File: config.mk
export PLATFORM = asap7
export DESIGN_NAME = dmem_arbiter_flat
export DESIGN_NICKNAME = d
export VERILOG_FILES = /design/src/rtl/dmem_arbiter_if.sv /design/src/rtl/dmem_arbiter.sv /design/src/flat_wrapper.sv
export SDC_FILE = /design/constraint.sdc
export NUM_CORES = 1
export LEC_CHECK = 0
export BUFFER_PORTS_ARGS = -buffer_cell BUFx4_ASAP7_75t_R
export CORE_AREA = 1 1 17.2 17.4
export CORNER = TC
export DETAILED_ROUTE_END_ITERATION = 12
export DIE_AREA = 0 0 18.2 18.4
export PLACE_DENSITY_LB_ADDON = 0.25
export SYNTH_ARGS = -nofsm -noshare
export SYNTH_HDL_FRONTEND = slang
export SYNTH_SLANG_ARGS = --single-unit
File: constraint.sdc
# times in ps, capacitances in fF
create_clock -name clk -period 310 [get_ports clk]
set_input_delay 31 -clock clk [delete_from_list [all_inputs] [get_ports clk]]
set_output_delay 31 -clock clk [all_outputs]
set_load 2 [all_outputs]
File: src/rtl/dmem_arbiter_if.sv
// dmem_arbiter_if
//   Bundles the three buses around the data-memory arbiter:
//     cpu_*  pipeline MEM-stage requester (load/store, stall back-pressure)
//     dbg_*  debug / program-loader requester (grant handshake, lock)
//     mem_*  single-port synchronous 64-bit data-memory array
//   slave  : arbiter view (takes requests, drives memory)
//   master : requester/memory-side view (drives requests, memory read data)
//   With MISALIGN_TRAP_EN defined the bundle carries cpu_misalign.
interface dmem_arbiter_if #(parameter int DEPTH_LOG2 = 8);
  logic                  cpu_req;
  logic                  cpu_we;
  logic [63:0]           cpu_addr;
  logic [63:0]           cpu_wdata;
  logic                  cpu_stall;
  logic                  cpu_rvalid;
  logic [63:0]           cpu_rdata;
`ifdef MISALIGN_TRAP_EN
  logic                  cpu_misalign;
`endif
  logic                  dbg_req;
  logic                  dbg_we;
  logic                  dbg_lock;
  logic [63:0]           dbg_addr;
  logic [63:0]           dbg_wdata;
  logic                  dbg_gnt;
  logic                  dbg_rvalid;
  logic [63:0]           dbg_rdata;
  logic                  mem_en;
  logic                  mem_we;
  logic [DEPTH_LOG2-1:0] mem_addr;
  logic [63:0]           mem_wdata;
  logic [63:0]           mem_rdata;

  modport slave (
`ifdef MISALIGN_TRAP_EN
    output cpu_misalign,
`endif
    input  cpu_req, cpu_we, cpu_addr, cpu_wdata,
    output cpu_stall, cpu_rvalid, cpu_rdata,
    input  dbg_req, dbg_we, dbg_lock, dbg_addr, dbg_wdata,
    output dbg_gnt, dbg_rvalid, dbg_rdata,
    output mem_en, mem_we, mem_addr, mem_wdata,
    input  mem_rdata
  );

  modport master (
`ifdef MISALIGN_TRAP_EN
    input  cpu_misalign,
`endif
    output cpu_req, cpu_we, cpu_addr, cpu_wdata,
    input  cpu_stall, cpu_rvalid, cpu_rdata,
    output dbg_req, dbg_we, dbg_lock, dbg_addr, dbg_wdata,
    input  dbg_gnt, dbg_rvalid, dbg_rdata,
    input  mem_en, mem_we, mem_addr, mem_wdata,
    output mem_rdata
  );
endinterface

File: src/rtl/dmem_arbiter.sv
// dmem_arbiter
//   Shares one single-port 64-bit data memory between the pipeline MEM stage
//   (cpu_*, priority requester) and a debug/program loader (dbg_*).
//   A starvation counter forces a loader grant after MAX_WAIT denied cycles;
//   dbg_lock lets the loader keep ownership across a burst.
// Ports
//   clk  rising-edge clock
//   rst  asynchronous active-high reset
//   bus  dmem_arbiter_if.slave: cpu requests/stall/read return, loader
//        requests/grant/read return, memory strobe/address/data.
// Grants and memory drive are combinational; owner state, starvation
// counter and read-return valids are registered.
// Optional feature macro: MISALIGN_TRAP_EN (misaligned accesses are granted
// but suppressed; cpu ones raise cpu_misalign for that cycle).
module dmem_arbiter #(
  parameter int DEPTH_LOG2 = 8,
  parameter int MAX_WAIT   = 4,
  parameter int CNT_W      = 3
) (
  input logic           clk,
  input logic           rst,
  dmem_arbiter_if.slave bus
);
  typedef enum logic {ARB = 1'b0, LOCK = 1'b1} state_t;

  localparam logic [CNT_W-1:0] WAIT_SAT = CNT_W'(MAX_WAIT);

  state_t           state_q, state_d;
  logic [CNT_W-1:0] wait_cnt_q, wait_cnt_d;
  logic             cpu_rvalid_q, cpu_rvalid_d;
  logic             dbg_rvalid_q, dbg_rvalid_d;

  logic                  cpu_gnt, dbg_gnt;
  logic                  cpu_ok, dbg_ok;
  logic                  mem_en, mem_we;
  logic [DEPTH_LOG2-1:0] mem_addr;
  logic [63:0]           mem_wdata;

  // Address bits outside the word index only matter for the optional trap.
  logic unused_addr_bits;
  assign unused_addr_bits = ^{bus.cpu_addr[63:DEPTH_LOG2+3], bus.cpu_addr[2:0],
                              bus.dbg_addr[63:DEPTH_LOG2+3], bus.dbg_addr[2:0]};

  always_comb begin
    cpu_ok = 1'b1;
    dbg_ok = 1'b1;
`ifdef MISALIGN_TRAP_EN
    cpu_ok = (bus.cpu_addr[2:0] == 3'b000);
    dbg_ok = (bus.dbg_addr[2:0] == 3'b000);
`endif
  end

  always_comb begin
    // A locked loader keeps the memory; otherwise the cpu has priority
    // unless the loader has waited long enough.
    if (state_q == LOCK && bus.dbg_req && bus.dbg_lock)
      dbg_gnt = 1'b1;
    else
      dbg_gnt = bus.dbg_req && (!bus.cpu_req || wait_cnt_q == WAIT_SAT);
    dbg_gnt = dbg_gnt && !rst;
    cpu_gnt = bus.cpu_req && !dbg_gnt && !rst;

    mem_en    = 1'b0;
    mem_we    = 1'b0;
    mem_addr  = '0;
    mem_wdata = '0;
    if (cpu_gnt && cpu_ok) begin
      mem_en    = 1'b1;
      mem_we    = bus.cpu_we;
      mem_addr  = bus.cpu_addr[DEPTH_LOG2+2:3];
      mem_wdata = bus.cpu_wdata;
    end else if (dbg_gnt && dbg_ok) begin
      mem_en    = 1'b1;
      mem_we    = bus.dbg_we;
      mem_addr  = bus.dbg_addr[DEPTH_LOG2+2:3];
      mem_wdata = bus.dbg_wdata;
    end

    // LOCK exit is handled by the same grant logic: a cycle without a
    // locked request is arbitrated normally and returns to ARB.
    state_d = (dbg_gnt && bus.dbg_lock) ? LOCK : ARB;

    wait_cnt_d = '0;
    if (bus.dbg_req && !dbg_gnt)
      wait_cnt_d = (wait_cnt_q == WAIT_SAT) ? wait_cnt_q : wait_cnt_q + 1'b1;

    cpu_rvalid_d = cpu_gnt && cpu_ok && !bus.cpu_we;
    dbg_rvalid_d = dbg_gnt && dbg_ok && !bus.dbg_we;
  end

  always_ff @(posedge clk or posedge rst) begin
    if (rst) begin
      state_q      <= ARB;
      wait_cnt_q   <= '0;
      cpu_rvalid_q <= 1'b0;
      dbg_rvalid_q <= 1'b0;
    end else begin
      state_q      <= state_d;
      wait_cnt_q   <= wait_cnt_d;
      cpu_rvalid_q <= cpu_rvalid_d;
      dbg_rvalid_q <= dbg_rvalid_d;
    end
  end

  assign bus.cpu_stall  = bus.cpu_req && !cpu_gnt && !rst;
  assign bus.dbg_gnt    = dbg_gnt;
  assign bus.cpu_rvalid = cpu_rvalid_q;
  assign bus.dbg_rvalid = dbg_rvalid_q;
  assign bus.cpu_rdata  = cpu_rvalid_q ? bus.mem_rdata : 64'd0;
  assign bus.dbg_rdata  = dbg_rvalid_q ? bus.mem_rdata : 64'd0;
  assign bus.mem_en     = mem_en;
  assign bus.mem_we     = mem_we;
  assign bus.mem_addr   = mem_addr;
  assign bus.mem_wdata  = mem_wdata;
`ifdef MISALIGN_TRAP_EN
  assign bus.cpu_misalign = cpu_gnt && !cpu_ok;
`endif
endmodule
File: src/flat_wrapper.sv
// flat-port wrapper written by rule: the top's interface ports become plain ports
module dmem_arbiter_flat 
#(
  parameter int DEPTH_LOG2 = 8,
  parameter int MAX_WAIT   = 4,
  parameter int CNT_W      = 3
)
  (clk, rst, bus_cpu_req, bus_cpu_we, bus_cpu_addr, bus_cpu_wdata, bus_cpu_stall, bus_cpu_rvalid, bus_cpu_rdata, bus_dbg_req, bus_dbg_we, bus_dbg_lock, bus_dbg_addr, bus_dbg_wdata, bus_dbg_gnt, bus_dbg_rvalid, bus_dbg_rdata, bus_mem_en, bus_mem_we, bus_mem_addr, bus_mem_wdata, bus_mem_rdata);
  dmem_arbiter_if #(.DEPTH_LOG2(DEPTH_LOG2)) bus_i ();
  input logic clk;
  input logic rst;
  input wire logic [$bits(bus_i.cpu_req)-1:0] bus_cpu_req;
  input wire logic [$bits(bus_i.cpu_we)-1:0] bus_cpu_we;
  input wire logic [$bits(bus_i.cpu_addr)-1:0] bus_cpu_addr;
  input wire logic [$bits(bus_i.cpu_wdata)-1:0] bus_cpu_wdata;
  output wire logic [$bits(bus_i.cpu_stall)-1:0] bus_cpu_stall;
  output wire logic [$bits(bus_i.cpu_rvalid)-1:0] bus_cpu_rvalid;
  output wire logic [$bits(bus_i.cpu_rdata)-1:0] bus_cpu_rdata;
  input wire logic [$bits(bus_i.dbg_req)-1:0] bus_dbg_req;
  input wire logic [$bits(bus_i.dbg_we)-1:0] bus_dbg_we;
  input wire logic [$bits(bus_i.dbg_lock)-1:0] bus_dbg_lock;
  input wire logic [$bits(bus_i.dbg_addr)-1:0] bus_dbg_addr;
  input wire logic [$bits(bus_i.dbg_wdata)-1:0] bus_dbg_wdata;
  output wire logic [$bits(bus_i.dbg_gnt)-1:0] bus_dbg_gnt;
  output wire logic [$bits(bus_i.dbg_rvalid)-1:0] bus_dbg_rvalid;
  output wire logic [$bits(bus_i.dbg_rdata)-1:0] bus_dbg_rdata;
  output wire logic [$bits(bus_i.mem_en)-1:0] bus_mem_en;
  output wire logic [$bits(bus_i.mem_we)-1:0] bus_mem_we;
  output wire logic [$bits(bus_i.mem_addr)-1:0] bus_mem_addr;
  output wire logic [$bits(bus_i.mem_wdata)-1:0] bus_mem_wdata;
  input wire logic [$bits(bus_i.mem_rdata)-1:0] bus_mem_rdata;
  assign bus_i.cpu_req = bus_cpu_req;
  assign bus_i.cpu_we = bus_cpu_we;
  assign bus_i.cpu_addr = bus_cpu_addr;
  assign bus_i.cpu_wdata = bus_cpu_wdata;
  assign bus_cpu_stall = bus_i.cpu_stall;
  assign bus_cpu_rvalid = bus_i.cpu_rvalid;
  assign bus_cpu_rdata = bus_i.cpu_rdata;
  assign bus_i.dbg_req = bus_dbg_req;
  assign bus_i.dbg_we = bus_dbg_we;
  assign bus_i.dbg_lock = bus_dbg_lock;
  assign bus_i.dbg_addr = bus_dbg_addr;
  assign bus_i.dbg_wdata = bus_dbg_wdata;
  assign bus_dbg_gnt = bus_i.dbg_gnt;
  assign bus_dbg_rvalid = bus_i.dbg_rvalid;
  assign bus_dbg_rdata = bus_i.dbg_rdata;
  assign bus_mem_en = bus_i.mem_en;
  assign bus_mem_we = bus_i.mem_we;
  assign bus_mem_addr = bus_i.mem_addr;
  assign bus_mem_wdata = bus_i.mem_wdata;
  assign bus_i.mem_rdata = bus_mem_rdata;
  dmem_arbiter #(.DEPTH_LOG2(DEPTH_LOG2), .MAX_WAIT(MAX_WAIT), .CNT_W(CNT_W)) u_core (.clk(clk), .rst(rst), .bus(bus_i));
endmodule
==> impl_summary.log, run 1 <==
[metrics] outcome: complete, but fails checks
[metrics] violations in the final reports: setup timing
[metrics] global route overflow: 0
[metrics] most frequent standard cell in the layout excluding fill and tap cells: BUFx4
[metrics] number of global-route vias before repair: 5860
[metrics] effective utilization at floorplan: 0.1634
[metrics] mean post-synth cell area: 0.09712 um^2
[metrics] H-Tree Depth: 1
[metrics] Post-route DRC: 0
[metrics] number of buffers created by CTS: 3
[metrics] startpoint-to-endpoint class of the critical path: flip-flop to output pin
[metrics] end of the worst hold path: u_core.bus.dbg_rvalid$_DFF_PP0_
[metrics] YS warnings: 1
[metrics] category of the worst setup path launch point: flip-flop
[metrics] R2R depth: 7
[metrics] number of cells on the worst hold path: 2
[metrics] clock transition at the registers of the reported paths: 12 ps
[metrics] unrepaired setup endpoints after global routing: yes
[metrics] min cycle time layout: 310.8 ps
[metrics] Top-Level Pins: 533
[metrics] Detailed Route Iter0 Violations: 167
[metrics] clock tree from TritonCTS: done
[metrics] number of sinks handled by clock tree synthesis: 6
[metrics] share of the core filled with cells in the final layout: 0.3443
[metrics] number of max-cap violations: 0
[metrics] number of nets with antenna violations after detailed routing: 0
[metrics] number of hold violations in the final report: 0
[metrics] number of pins exceeding their max-slew limit in the final report: 0
[metrics] CP arrival: 280 ps
[metrics] number of vias per cell: 6.247
[metrics] part of the Yosys area used for sequential elements: 0.05322
[metrics] peak ir drop on the vdd network: 0.0008987 V
[metrics] power density of the placed cells: 3285 nW/um^2
[metrics] global placement routability congestion: 0.5555
[metrics] Post-DP HPWL: 1900 um
[metrics] total die area: 334.9 um^2
[metrics] Longest Clk Path Bufs: 2
[metrics] worst reg-to-reg setup slack: 63 ps
[metrics] Core Footprint: 261.6 um^2
[metrics] number of core rows: 60
[metrics] static power due to leakage: 122.7 nW
[metrics] wire length of the first global-routing pass: 3408 um
[metrics] post-layout power: 295.8 uW
[metrics] buffer type at the clock tree root: BUFx4
[metrics] largest area contributor in the netlist: AND2x2
[metrics] number of iterations in the first detailed-routing pass: 3
[metrics] min-delay worst type: input pin to flip-flop
[metrics] combined global-route utilization of all metal layers: 0.08035
[metrics] count of placed standard cells in the final layout, fillers left out: 951
[metrics] CTS Hold Buffers Added: 0
[metrics] number of flip-flops and latches in the synthesized netlist: 6
[metrics] Die H: 18.40 um
[metrics] antenna cells: 0
[metrics] area delta synth->final: 110.7%
[metrics] element type at the critical path end: output pin
[metrics] top cell type's share of synthesized area: 0.2682
[metrics] Syn Std Cell Area: 42.73 um^2
[metrics] routed wire length: 2384 um
[metrics] leading cell types in the layout, fill and taps excluded: BUFx4 (355), AND2x2 (131), AND3x1 (75)
[metrics] clock skew after layout: 1.017 ps
[metrics] hold path startpoint: bus_dbg_we
[metrics] end of the worst register-to-register path: u_core.wait_cnt_q[0]$_DFFE_PP0P_
[metrics] layout cell share with drive strength beyond 1: 0.8303
[metrics] floorplan die width: 18.20 um
[metrics] final-report setup violation count: 2
[metrics] worst slew pin tran: 202.4 ps
[metrics] number of buffers added on ports: 420
[metrics] worst reg2reg path startpoint: u_core.wait_cnt_q[2]$_DFFE_PP0P_
[metrics] via total after detailed routing: 5941
[metrics] cell count after synthesis: 440
[metrics] post-place setup slack: 16.50 ps
[metrics] pin count of the biggest net entering global routing: 81
[metrics] Worst EP required: 279 ps
[metrics] final worst slack: -0.7901 ps
[metrics] maximum fanout encountered on the critical timing path: 37
[metrics] Fmax achieved: 3.218 GHz
[metrics] number of distinct library cell variants in the gate-level netlist after synthesis: 23
[metrics] worst relative slew slack: 0.3675
[metrics] latest clock arrival within the worst-skew pair: 45 ps
[metrics] ranking of synthesized cells by area: AND2x2 (27%), OA211x2 (20%), AND3x1 (15%)
[metrics] placed cell count: 938
[metrics] net total in the final layout: 1160
[metrics] Wirelength per Cell: 2.507 um
[metrics] fin crit share: 1.003
-- layout make-up --
class | instances | area (um^2)
fill | 1292 | 171.5
clock buffer | 3 | 0.3062
tap | 120 | 3.499
sequential | 6 | 2.274
tie | 6 | 0.2624
multi-input combinational | 364 | 34.77
inverter | 7 | 0.3645
timing repair buffer | 445 | 48.58
-- synthesized netlist by cell type (all sizes together) --
cell type,instances
INV,7
OR3,1
NAND2,1
OR2,1
AO21,73
AND3,76
XOR2,1
AND2,132
OA211,73
TIEHI,1
BUF,62
OAI21,3
AND4,2
NOR2,1
DFFASRHQN,6
-- metal layers --
layer	global-route usage	vias up	wire (um)
M1	-	2329	-
M2	0.1603	2943	806
M3	0.1304	527	875
M4	0.07822	142	533
M5	0.03479	0	168
M6	0	0	0
M7	0	-	0
-- critical path, stage by stage (launching register included) --
cell	delay, ps
DFFASRHQNx1	62
INVx2	13
AND3x4	31
BUFx24	30
OA211x2	37
AO21x2	25
BUFx4	27
-- report_power, final --
group	leakage (nW)	internal, mW	switching (mW)
registers	0.904	0.0164	0.000975
logic	121	0.160	0.0931
clock network	0.358	0.0172	0.00847
total	123	0.193	0.103
-- cell families (layout without fill, tap and decap cells) --
logic type,count (synthesis),in the layout,share of synthesized area
xor+xnor,1,1,0.003753
flops,6,6,0.05322
compound gates,149,149,0.3671
buf+inv,69,455,0.1344
other cells,1,6,0.001024
simple gates,214,214,0.4405
-- registers in the layout, summed over array words and instances, names as in the netlist --
signal / cells
u_core.wait_cnt_q: 3
u_core.bus.cpu_rvalid: 1
u_core.bus.dbg_rvalid: 1
u_core.state_q: 1
-- worst max path at each step --
| stage | startpoint | endpoint | slack (ps) | cells past startpoint |
|---|---|---|---|---|
| global placement | u_core.wait_cnt_q[2]$_DFFE_PP0P_ | bus_mem_wdata[56] | 17 | 6 |
| floorplan | u_core.wait_cnt_q[1]$_DFFE_PP0P_ | bus_mem_addr[0] | 67 | 5 |
| CTS | u_core.wait_cnt_q[2]$_DFFE_PP0P_ | bus_mem_en | -4 | 7 |
| detailed placement | u_core.wait_cnt_q[2]$_DFFE_PP0P_ | bus_mem_wdata[51] | 17 | 6 |
| finish | u_core.wait_cnt_q[2]$_DFFE_PP0P_ | bus_mem_addr[0] | -0.8 | 6 |
| global route | u_core.wait_cnt_q[2]$_DFFE_PP0P_ | bus_mem_addr[1] | -9 | 6 |
-- timing repair --
action / in CTS / in global routing
endpoints found under the setup margin: 75 / 75
setup buffers: 6 / 1
gates cloned: 3 / 0
pin swaps: 5 / 11
resized for setup: 74 / 36
-- through the flow --
step,TNS [ps],instance area [um^2],hold WS [ps]
after floorplan,0,42.95,28.09
after global placement,0,85.99,52.95
after global routing,-211.2,90.06,3.738
after detailed placement,0,85.99,53.30
after CTS,-11.25,89.13,3.664
final,-0.8298,90.06,4.223
Note: power is estimated with default switching activity, not from simulation.
==> run 2: changes to the inputs <==
--- a/config.mk
+++ b/config.mk
@@ -6,10 +6,13 @@
 export NUM_CORES = 1
 export LEC_CHECK = 0
 export BUFFER_PORTS_ARGS = -buffer_cell BUFx4_ASAP7_75t_R
-export CORE_AREA = 1 1 17.2 17.4
+export CELL_PAD_IN_SITES_DETAIL_PLACEMENT = 0
+export CELL_PAD_IN_SITES_GLOBAL_PLACEMENT = 1
+export CORE_AREA = 1 1 17.1 17.3
 export CORNER = TC
 export DETAILED_ROUTE_END_ITERATION = 12
-export DIE_AREA = 0 0 18.2 18.4
+export DIE_AREA = 0 0 18.1 18.3
+export GPL_ROUTABILITY_DRIVEN = 0
 export PLACE_DENSITY_LB_ADDON = 0.25
 export SYNTH_ARGS = -nofsm -noshare
 export SYNTH_HDL_FRONTEND = slang
==> constraint.sdc (replaced) <==
# times in ps, capacitances in fF
create_clock -name clk -period 320 [get_ports clk]
set_input_delay 32 -clock clk [delete_from_list [all_inputs] [get_ports clk]]
set_output_delay 32 -clock clk [all_outputs]
set_load 2 [all_outputs]
==> impl_summary.log, run 2 (synthesized netlist as in run 1, its figures left out) <==
[metrics] number of global-route vias before repair: 5872
[metrics] antenna cells: 0
[metrics] Core Footprint: 259.8 um^2
[metrics] crit path max-delay cell type: DFFASRHQNx1
[metrics] layout cell share with drive strength beyond 1: 0.8343
[metrics] Fmax achieved: 3.120 GHz
[metrics] worst slew pin tran: 146.7 ps
[metrics] share of the core filled with cells in the final layout: 0.3478
[metrics] register with the most flip-flops: u_core.wait_cnt_q
[metrics] effective utilization at floorplan: 0.1645
[metrics] maximum fanout encountered on the critical timing path: 23
[metrics] launch point of the critical path: u_core.wait_cnt_q[2]$_DFFE_PP0P_
[metrics] latest clock arrival within the worst-skew pair: 45 ps
[metrics] cells along the critical path: INVx2 -> AND3x4 -> BUFx4 -> OA211x2 -> AO21x2 -> BUFx4
[metrics] number of hold violations in the final report: 0
[metrics] startpoint-to-endpoint class of the critical path: flip-flop to output pin
[metrics] number of cells on the worst hold path: 2
[metrics] category of the worst setup path launch point: flip-flop
[metrics] Top-Level Pins: 533
[metrics] amount of wire on M3 after detailed routing: 911 um
[metrics] number of nets with antenna violations after detailed routing: 0
[metrics] clock transition at the registers of the reported paths: 12 ps
[metrics] net total in the final layout: 1174
[metrics] R2R depth: 7
[metrics] area delta synth->final: 111.4%
[metrics] combined global-route utilization of all metal layers: 0.08430
[metrics] power density of the placed cells: 3165 nW/um^2
[metrics] element type at the critical path end: output pin
[metrics] number of vias per cell: 6.346
[metrics] critical path's most frequent cell: BUFx4
[metrics] Die H: 18.30 um
[metrics] number of buffers created by CTS: 3
[metrics] Placement Cell Area: 86.65 um^2
[metrics] final worst slack: -0.5501 ps
[metrics] Post-route DRC: 0
[metrics] fin crit share: 1.002
[metrics] wire length of the first global-routing pass: 3523 um
[metrics] number of pins exceeding their max-slew limit in the final report: 0
[metrics] Post-DP HPWL: 1967 um
[metrics] end of the worst register-to-register path: u_core.state_q$_DFF_PP0_
[metrics] placed cell count: 944
[metrics] leading cell types in the layout, fill and taps excluded: BUFx4 (404), AND2x2 (131), AND3x1 (75)
[metrics] worst reg-to-reg setup slack: 91 ps
[metrics] total of fill cells in the finished design: 1298
[metrics] number of iterations in the first detailed-routing pass: 4
[metrics] pin count of the biggest net entering global routing: 81
[metrics] Design Area, Final: 90.35 um^2
[metrics] clock skew after layout: 0.9961 ps
[metrics] routed length on M2: 878 um
[metrics] worst setup path end: bus_mem_wdata[47]
[metrics] H-Tree Depth: 1
[metrics] Detailed Route Iter0 Violations: 94
[metrics] worst reg2reg path startpoint: u_core.wait_cnt_q[2]$_DFFE_PP0P_
[metrics] number of max-cap violations: 0
[metrics] global route overflow: 0
[metrics] count of placed standard cells in the final layout, fillers left out: 965
[metrics] most frequent standard cell in the layout excluding fill and tap cells: BUFx4
[metrics] worst relative slew slack: 0.5414
[metrics] Longest Clk Path Bufs: 2
[metrics] routed wire length: 2509 um
[metrics] final-report setup violation count: 1
[metrics] Worst EP required: 288 ps
[metrics] number of flip-flops in the largest register: 3
[metrics] min-delay worst type: input pin to flip-flop
[metrics] clock tree from TritonCTS: done
[metrics] violations in the final reports: setup timing
[metrics] buffer type at the clock tree root: BUFx4
[metrics] outcome: complete, but fails checks
[metrics] delay of the slowest cell on the worst path: 63 ps
[metrics] min cycle time layout: 320.6 ps
[metrics] via total after detailed routing: 6124
[metrics] setup TNS: -0.5501 ps
[metrics] peak ir drop on the vdd network: 0.0008282 V
[metrics] Wirelength per Cell: 2.600 um
[metrics] floorplan die width: 18.10 um
[metrics] total die area: 331.2 um^2
[metrics] CP arrival: 289 ps
[metrics] static power due to leakage: 122.4 nW
[metrics] number of buffers added on ports: 420
[metrics] number of sinks handled by clock tree synthesis: 6
[metrics] unrepaired setup endpoints after global routing: yes
[metrics] number of core rows: 60
[metrics] total M4 wirelength after detailed routing: 521 um
-- run 2: cell types whose count changed in the layout (fill, tap and decap cells not counted), sizes merged --
cell  change
BUF      +14
-- run 2: final cells by class --
class / instances / area, um^2 / share of cell area
repair buffers: 459 / 48.86 / 0.5407
multi-input cells: 364 / 34.77 / 0.3849
well taps: 120 / 3.499 / 0.03873
flip-flops and latches: 6 / 2.274 / 0.02517
inverters: 7 / 0.3791 / 0.004196
clock buffers: 3 / 0.3062 / 0.003389
tie cells: 6 / 0.2624 / 0.002905
-- run 2: repair_timing --
action | 4_1_cts | 5_1_grt
setup buffers | 10 | 2
resized for setup | 17 | 36
endpoints found under the setup margin | 76 | 73
hold buffers | 0 | 0
pin swaps | 2 | 19
gates cloned | 5 | 2
-- run 2: stage by stage --
| step | setup slack, ps | total power [mW] | hold WS (ps) |
|---|---|---|---|
| 6_report | -0.5501 | 0.2860 | 4.612 |
| 5_1_grt | -9.519 | 0.2982 | 3.607 |
| 4_1_cts | 2.824 | 0.2827 | 4.166 |
| 3_5_place_dp | 7.688 | 0.2511 | 54.09 |
| 3_3_place_gp | 5.836 | 0.2520 | 53.90 |
| 2_1_floorplan | 76.02 | 0.1195 | 29.09 |
-- run 2: power by group --
group          internal [mW]  switching (mW)
clock                 0.0167         0.00848
sequential            0.0158        0.000941
combinational          0.155          0.0888
-- run 2: critical path: cells and delay by family, from the launching register on --
family	cells	cell delay, ps
DFF	1	63
AOI/OAI and AO/OA	2	62
and+or+nand+nor	1	31
buffers and inverters	3	82
-- run 2: worst min path at each step --
stage                from                               to  slack (ps)
3_5_place_dp   bus_dbg_we  u_core.bus.dbg_rvalid$_DFF_PP0_          54
5_1_grt        bus_dbg_we  u_core.bus.dbg_rvalid$_DFF_PP0_           4
2_1_floorplan  bus_dbg_we  u_core.bus.dbg_rvalid$_DFF_PP0_          29
3_3_place_gp   bus_dbg_we  u_core.bus.dbg_rvalid$_DFF_PP0_          54
4_1_cts        bus_dbg_we  u_core.bus.dbg_rvalid$_DFF_PP0_           4
6_report       bus_dbg_we  u_core.bus.dbg_rvalid$_DFF_PP0_           5
-- run 2: layer usage --
metal | track usage | up-vias | share of wire
M3 | 0.1316 | 581 | 0.36
M4 | 0.07735 | 139 | 0.21
M6 | 0 | 0 | 0
M1 | - | 2357 | -
M5 | 0.04191 | 0 | 0.079
M7 | 0 | - | 0
M2 | 0.1737 | 3047 | 0.35
==> run 3: changes to the inputs <==
--- a/config.mk
+++ b/config.mk
@@ -14,6 +14,7 @@
 export DIE_AREA = 0 0 18.1 18.3
 export GPL_ROUTABILITY_DRIVEN = 0
 export PLACE_DENSITY_LB_ADDON = 0.25
+export SETUP_SLACK_MARGIN = 20.0
 export SYNTH_ARGS = -nofsm -noshare
 export SYNTH_HDL_FRONTEND = slang
 export SYNTH_SLANG_ARGS = --single-unit
==> impl_summary.log, run 3 (synthesized netlist as in run 1, its figures left out) <==
[metrics] CP arrival: 287 ps
[metrics] fin crit share: 0.9962
[metrics] number of buffers added on ports: 420
[metrics] clock tree from TritonCTS: done
[metrics] pin count of the biggest net entering global routing: 81
[metrics] Longest Clk Path Bufs: 2
[metrics] crit path max-delay cell type: DFFASRHQNx1
[metrics] worst reg2reg path startpoint: u_core.wait_cnt_q[2]$_DFFE_PP0P_
[metrics] end of the worst register-to-register path: u_core.wait_cnt_q[0]$_DFFE_PP0P_
[metrics] number of sinks handled by clock tree synthesis: 6
[metrics] H-Tree Depth: 1
[metrics] Fmax achieved: 3.137 GHz
[metrics] smallest hold slack: 5.051 ps
[metrics] number of iterations in the first detailed-routing pass: 4
[metrics] routed wire length: 2539 um
[metrics] number of cells on the worst hold path: 2
[metrics] number of max-cap violations: 0
[metrics] Core Footprint: 259.8 um^2
[metrics] Most Used Layer, Global Route: M2
[metrics] total of fill cells in the finished design: 1297
[metrics] clock transition at the registers of the reported paths: 12 ps
[metrics] number of global-route vias before repair: 5945
[metrics] area delta synth->final: 119.3%
[metrics] cells along the critical path: INVx2 -> AND3x4 -> BUFx12f -> BUFx24 -> OA211x2 -> AO21x2 -> BUFx6f
[metrics] total die area: 331.2 um^2
[metrics] register with the most flip-flops: u_core.wait_cnt_q
[metrics] number of nets with antenna violations after detailed routing: 0
[metrics] worst reg-to-reg setup slack: 94 ps
[metrics] element type at the critical path end: output pin
[metrics] number of pins exceeding their max-slew limit in the final report: 0
[metrics] number of hold violations in the final report: 0
[metrics] share of the core filled with cells in the final layout: 0.3607
[metrics] peak ir drop on the vdd network: 0.0009040 V
[metrics] static power due to leakage: 132.2 nW
[metrics] min-delay worst type: input pin to flip-flop
[metrics] wire length of the first global-routing pass: 3613 um
[metrics] Wirelength per Cell: 2.618 um
[metrics] Detailed Route Iter0 Violations: 79
[metrics] combined global-route utilization of all metal layers: 0.08700
[metrics] power density of the placed cells: 3182 nW/um^2
[metrics] Post-DP HPWL: 1967 um
[metrics] leading cell types in the layout, fill and taps excluded: BUFx4 (367), AND2x2 (131), AND3x1 (75)
[metrics] category of the worst setup path launch point: flip-flop
[metrics] unrepaired setup endpoints after global routing: yes
[metrics] end of the worst hold path: u_core.bus.dbg_rvalid$_DFF_PP0_
[metrics] antenna cells: 0
[metrics] R2R depth: 6
[metrics] buffer type at the clock tree root: BUFx4
[metrics] effective utilization at floorplan: 0.1645
[metrics] final-report setup violation count: 0
[metrics] Global Route M4 Usage: 0.07962
[metrics] delay of the slowest cell on the worst path: 63 ps
[metrics] global routing M3 resource utilization: 0.1379
[metrics] via total after detailed routing: 6104
[metrics] Worst EP required: 288 ps
[metrics] outcome: completed
[metrics] worst relative slew slack: 0.5200
[metrics] number of flip-flops in the largest register: 3
[metrics] maximum fanout encountered on the critical timing path: 8
[metrics] CTS Hold Buffers Added: 0
[metrics] number of core rows: 60
[metrics] number of buffers created by CTS: 3
[metrics] floorplan die width: 18.10 um
[metrics] latest clock arrival within the worst-skew pair: 45 ps
[metrics] worst slew pin tran: 153.6 ps
[metrics] number of vias per cell: 6.293
[metrics] min cycle time layout: 318.8 ps
[metrics] global routing usage on M2: 0.1779
[metrics] Die H: 18.30 um
[metrics] net total in the final layout: 1179
[metrics] global route overflow: 0
[metrics] startpoint-to-endpoint class of the critical path: flip-flop to output pin
[metrics] clock skew after layout: 0.8976 ps
[metrics] hold path startpoint: bus_dbg_we
[metrics] layout cell share with drive strength beyond 1: 0.8353
[metrics] Post-route DRC: 0
[metrics] most frequent standard cell in the layout excluding fill and tap cells: BUFx4
[metrics] Top-Level Pins: 533
==> run 3: worst max path at each step <==
| stage | slack [ps] | to | from |
|---|---|---|---|
| after floorplan | 76 | bus_mem_addr[0] | u_core.wait_cnt_q[1]$_DFFE_PP0P_ |
| after global placement | 6 | bus_mem_en | u_core.wait_cnt_q[2]$_DFFE_PP0P_ |
| after detailed placement | 8 | bus_mem_en | u_core.wait_cnt_q[2]$_DFFE_PP0P_ |
| after CTS | 3 | bus_mem_wdata[54] | u_core.wait_cnt_q[2]$_DFFE_PP0P_ |
| after global routing | -7 | bus_mem_wdata[16] | u_core.wait_cnt_q[2]$_DFFE_PP0P_ |
| final | 1 | bus_mem_addr[3] | u_core.wait_cnt_q[2]$_DFFE_PP0P_ |
==> run 3: layout make-up <==
class / instances / area, um^2 / share of cell area
multi-input combinational: 364 / 34.77 / 0.3711
clock buffer: 3 / 0.3062 / 0.003267
sequential: 6 / 2.274 / 0.02427
tie: 6 / 0.2624 / 0.002801
inverter: 7 / 0.3937 / 0.004201
tap: 120 / 3.499 / 0.03734
timing repair buffer: 464 / 52.20 / 0.5570
==> run 3: through the flow <==
stage | setup TNS [ps] | cell area (um^2) | setup WS (ps) | cells | total power, mW
2_1_floorplan | 0 | 42.95 | 76.02 | 445 | 0.1195
3_3_place_gp | 0 | 86.65 | 5.836 | 944 | 0.2520
3_5_place_dp | 0 | 86.65 | 7.688 | 944 | 0.2511
4_1_cts | 0 | 92.92 | 3.235 | 968 | 0.2982
5_1_grt | -164.7 | 93.71 | -6.801 | 970 | 0.3103
6_report | 0 | 93.71 | 1.227 | 970 | 0.2981
==> run 3: worst max-delay path, delay by kind of cell, from the launching register on <==
family | cells | cell delay, ps
flip-flops | 1 | 63
AO/OA/AOI/OAI | 2 | 59
AND/OR/NAND/NOR | 1 | 30
buffers and inverters | 4 | 84
==> run 3: power by group <==
| part | internal, mW | switching [mW] | leakage (nW) |
|---|---|---|---|
| Sequential | 0.0158 | 0.000942 | 0.904 |
| Combinational | 0.164 | 0.0920 | 131 |
| Clock | 0.0167 | 0.00840 | 0.358 |
==> run 3: layer usage <==
metal,vias up,wire [um]
M3,608,928
M7,-,0
M4,139,544
M2,2990,866
M6,0,0
M1,2367,-
M5,0,199
==> run 3: timing repair <==
action                     CTS  global route
pin swaps                   40            21
cloned                      11             1
setup buffers               10             1
setup endpoints to repair   76            75
resized for setup          105            20
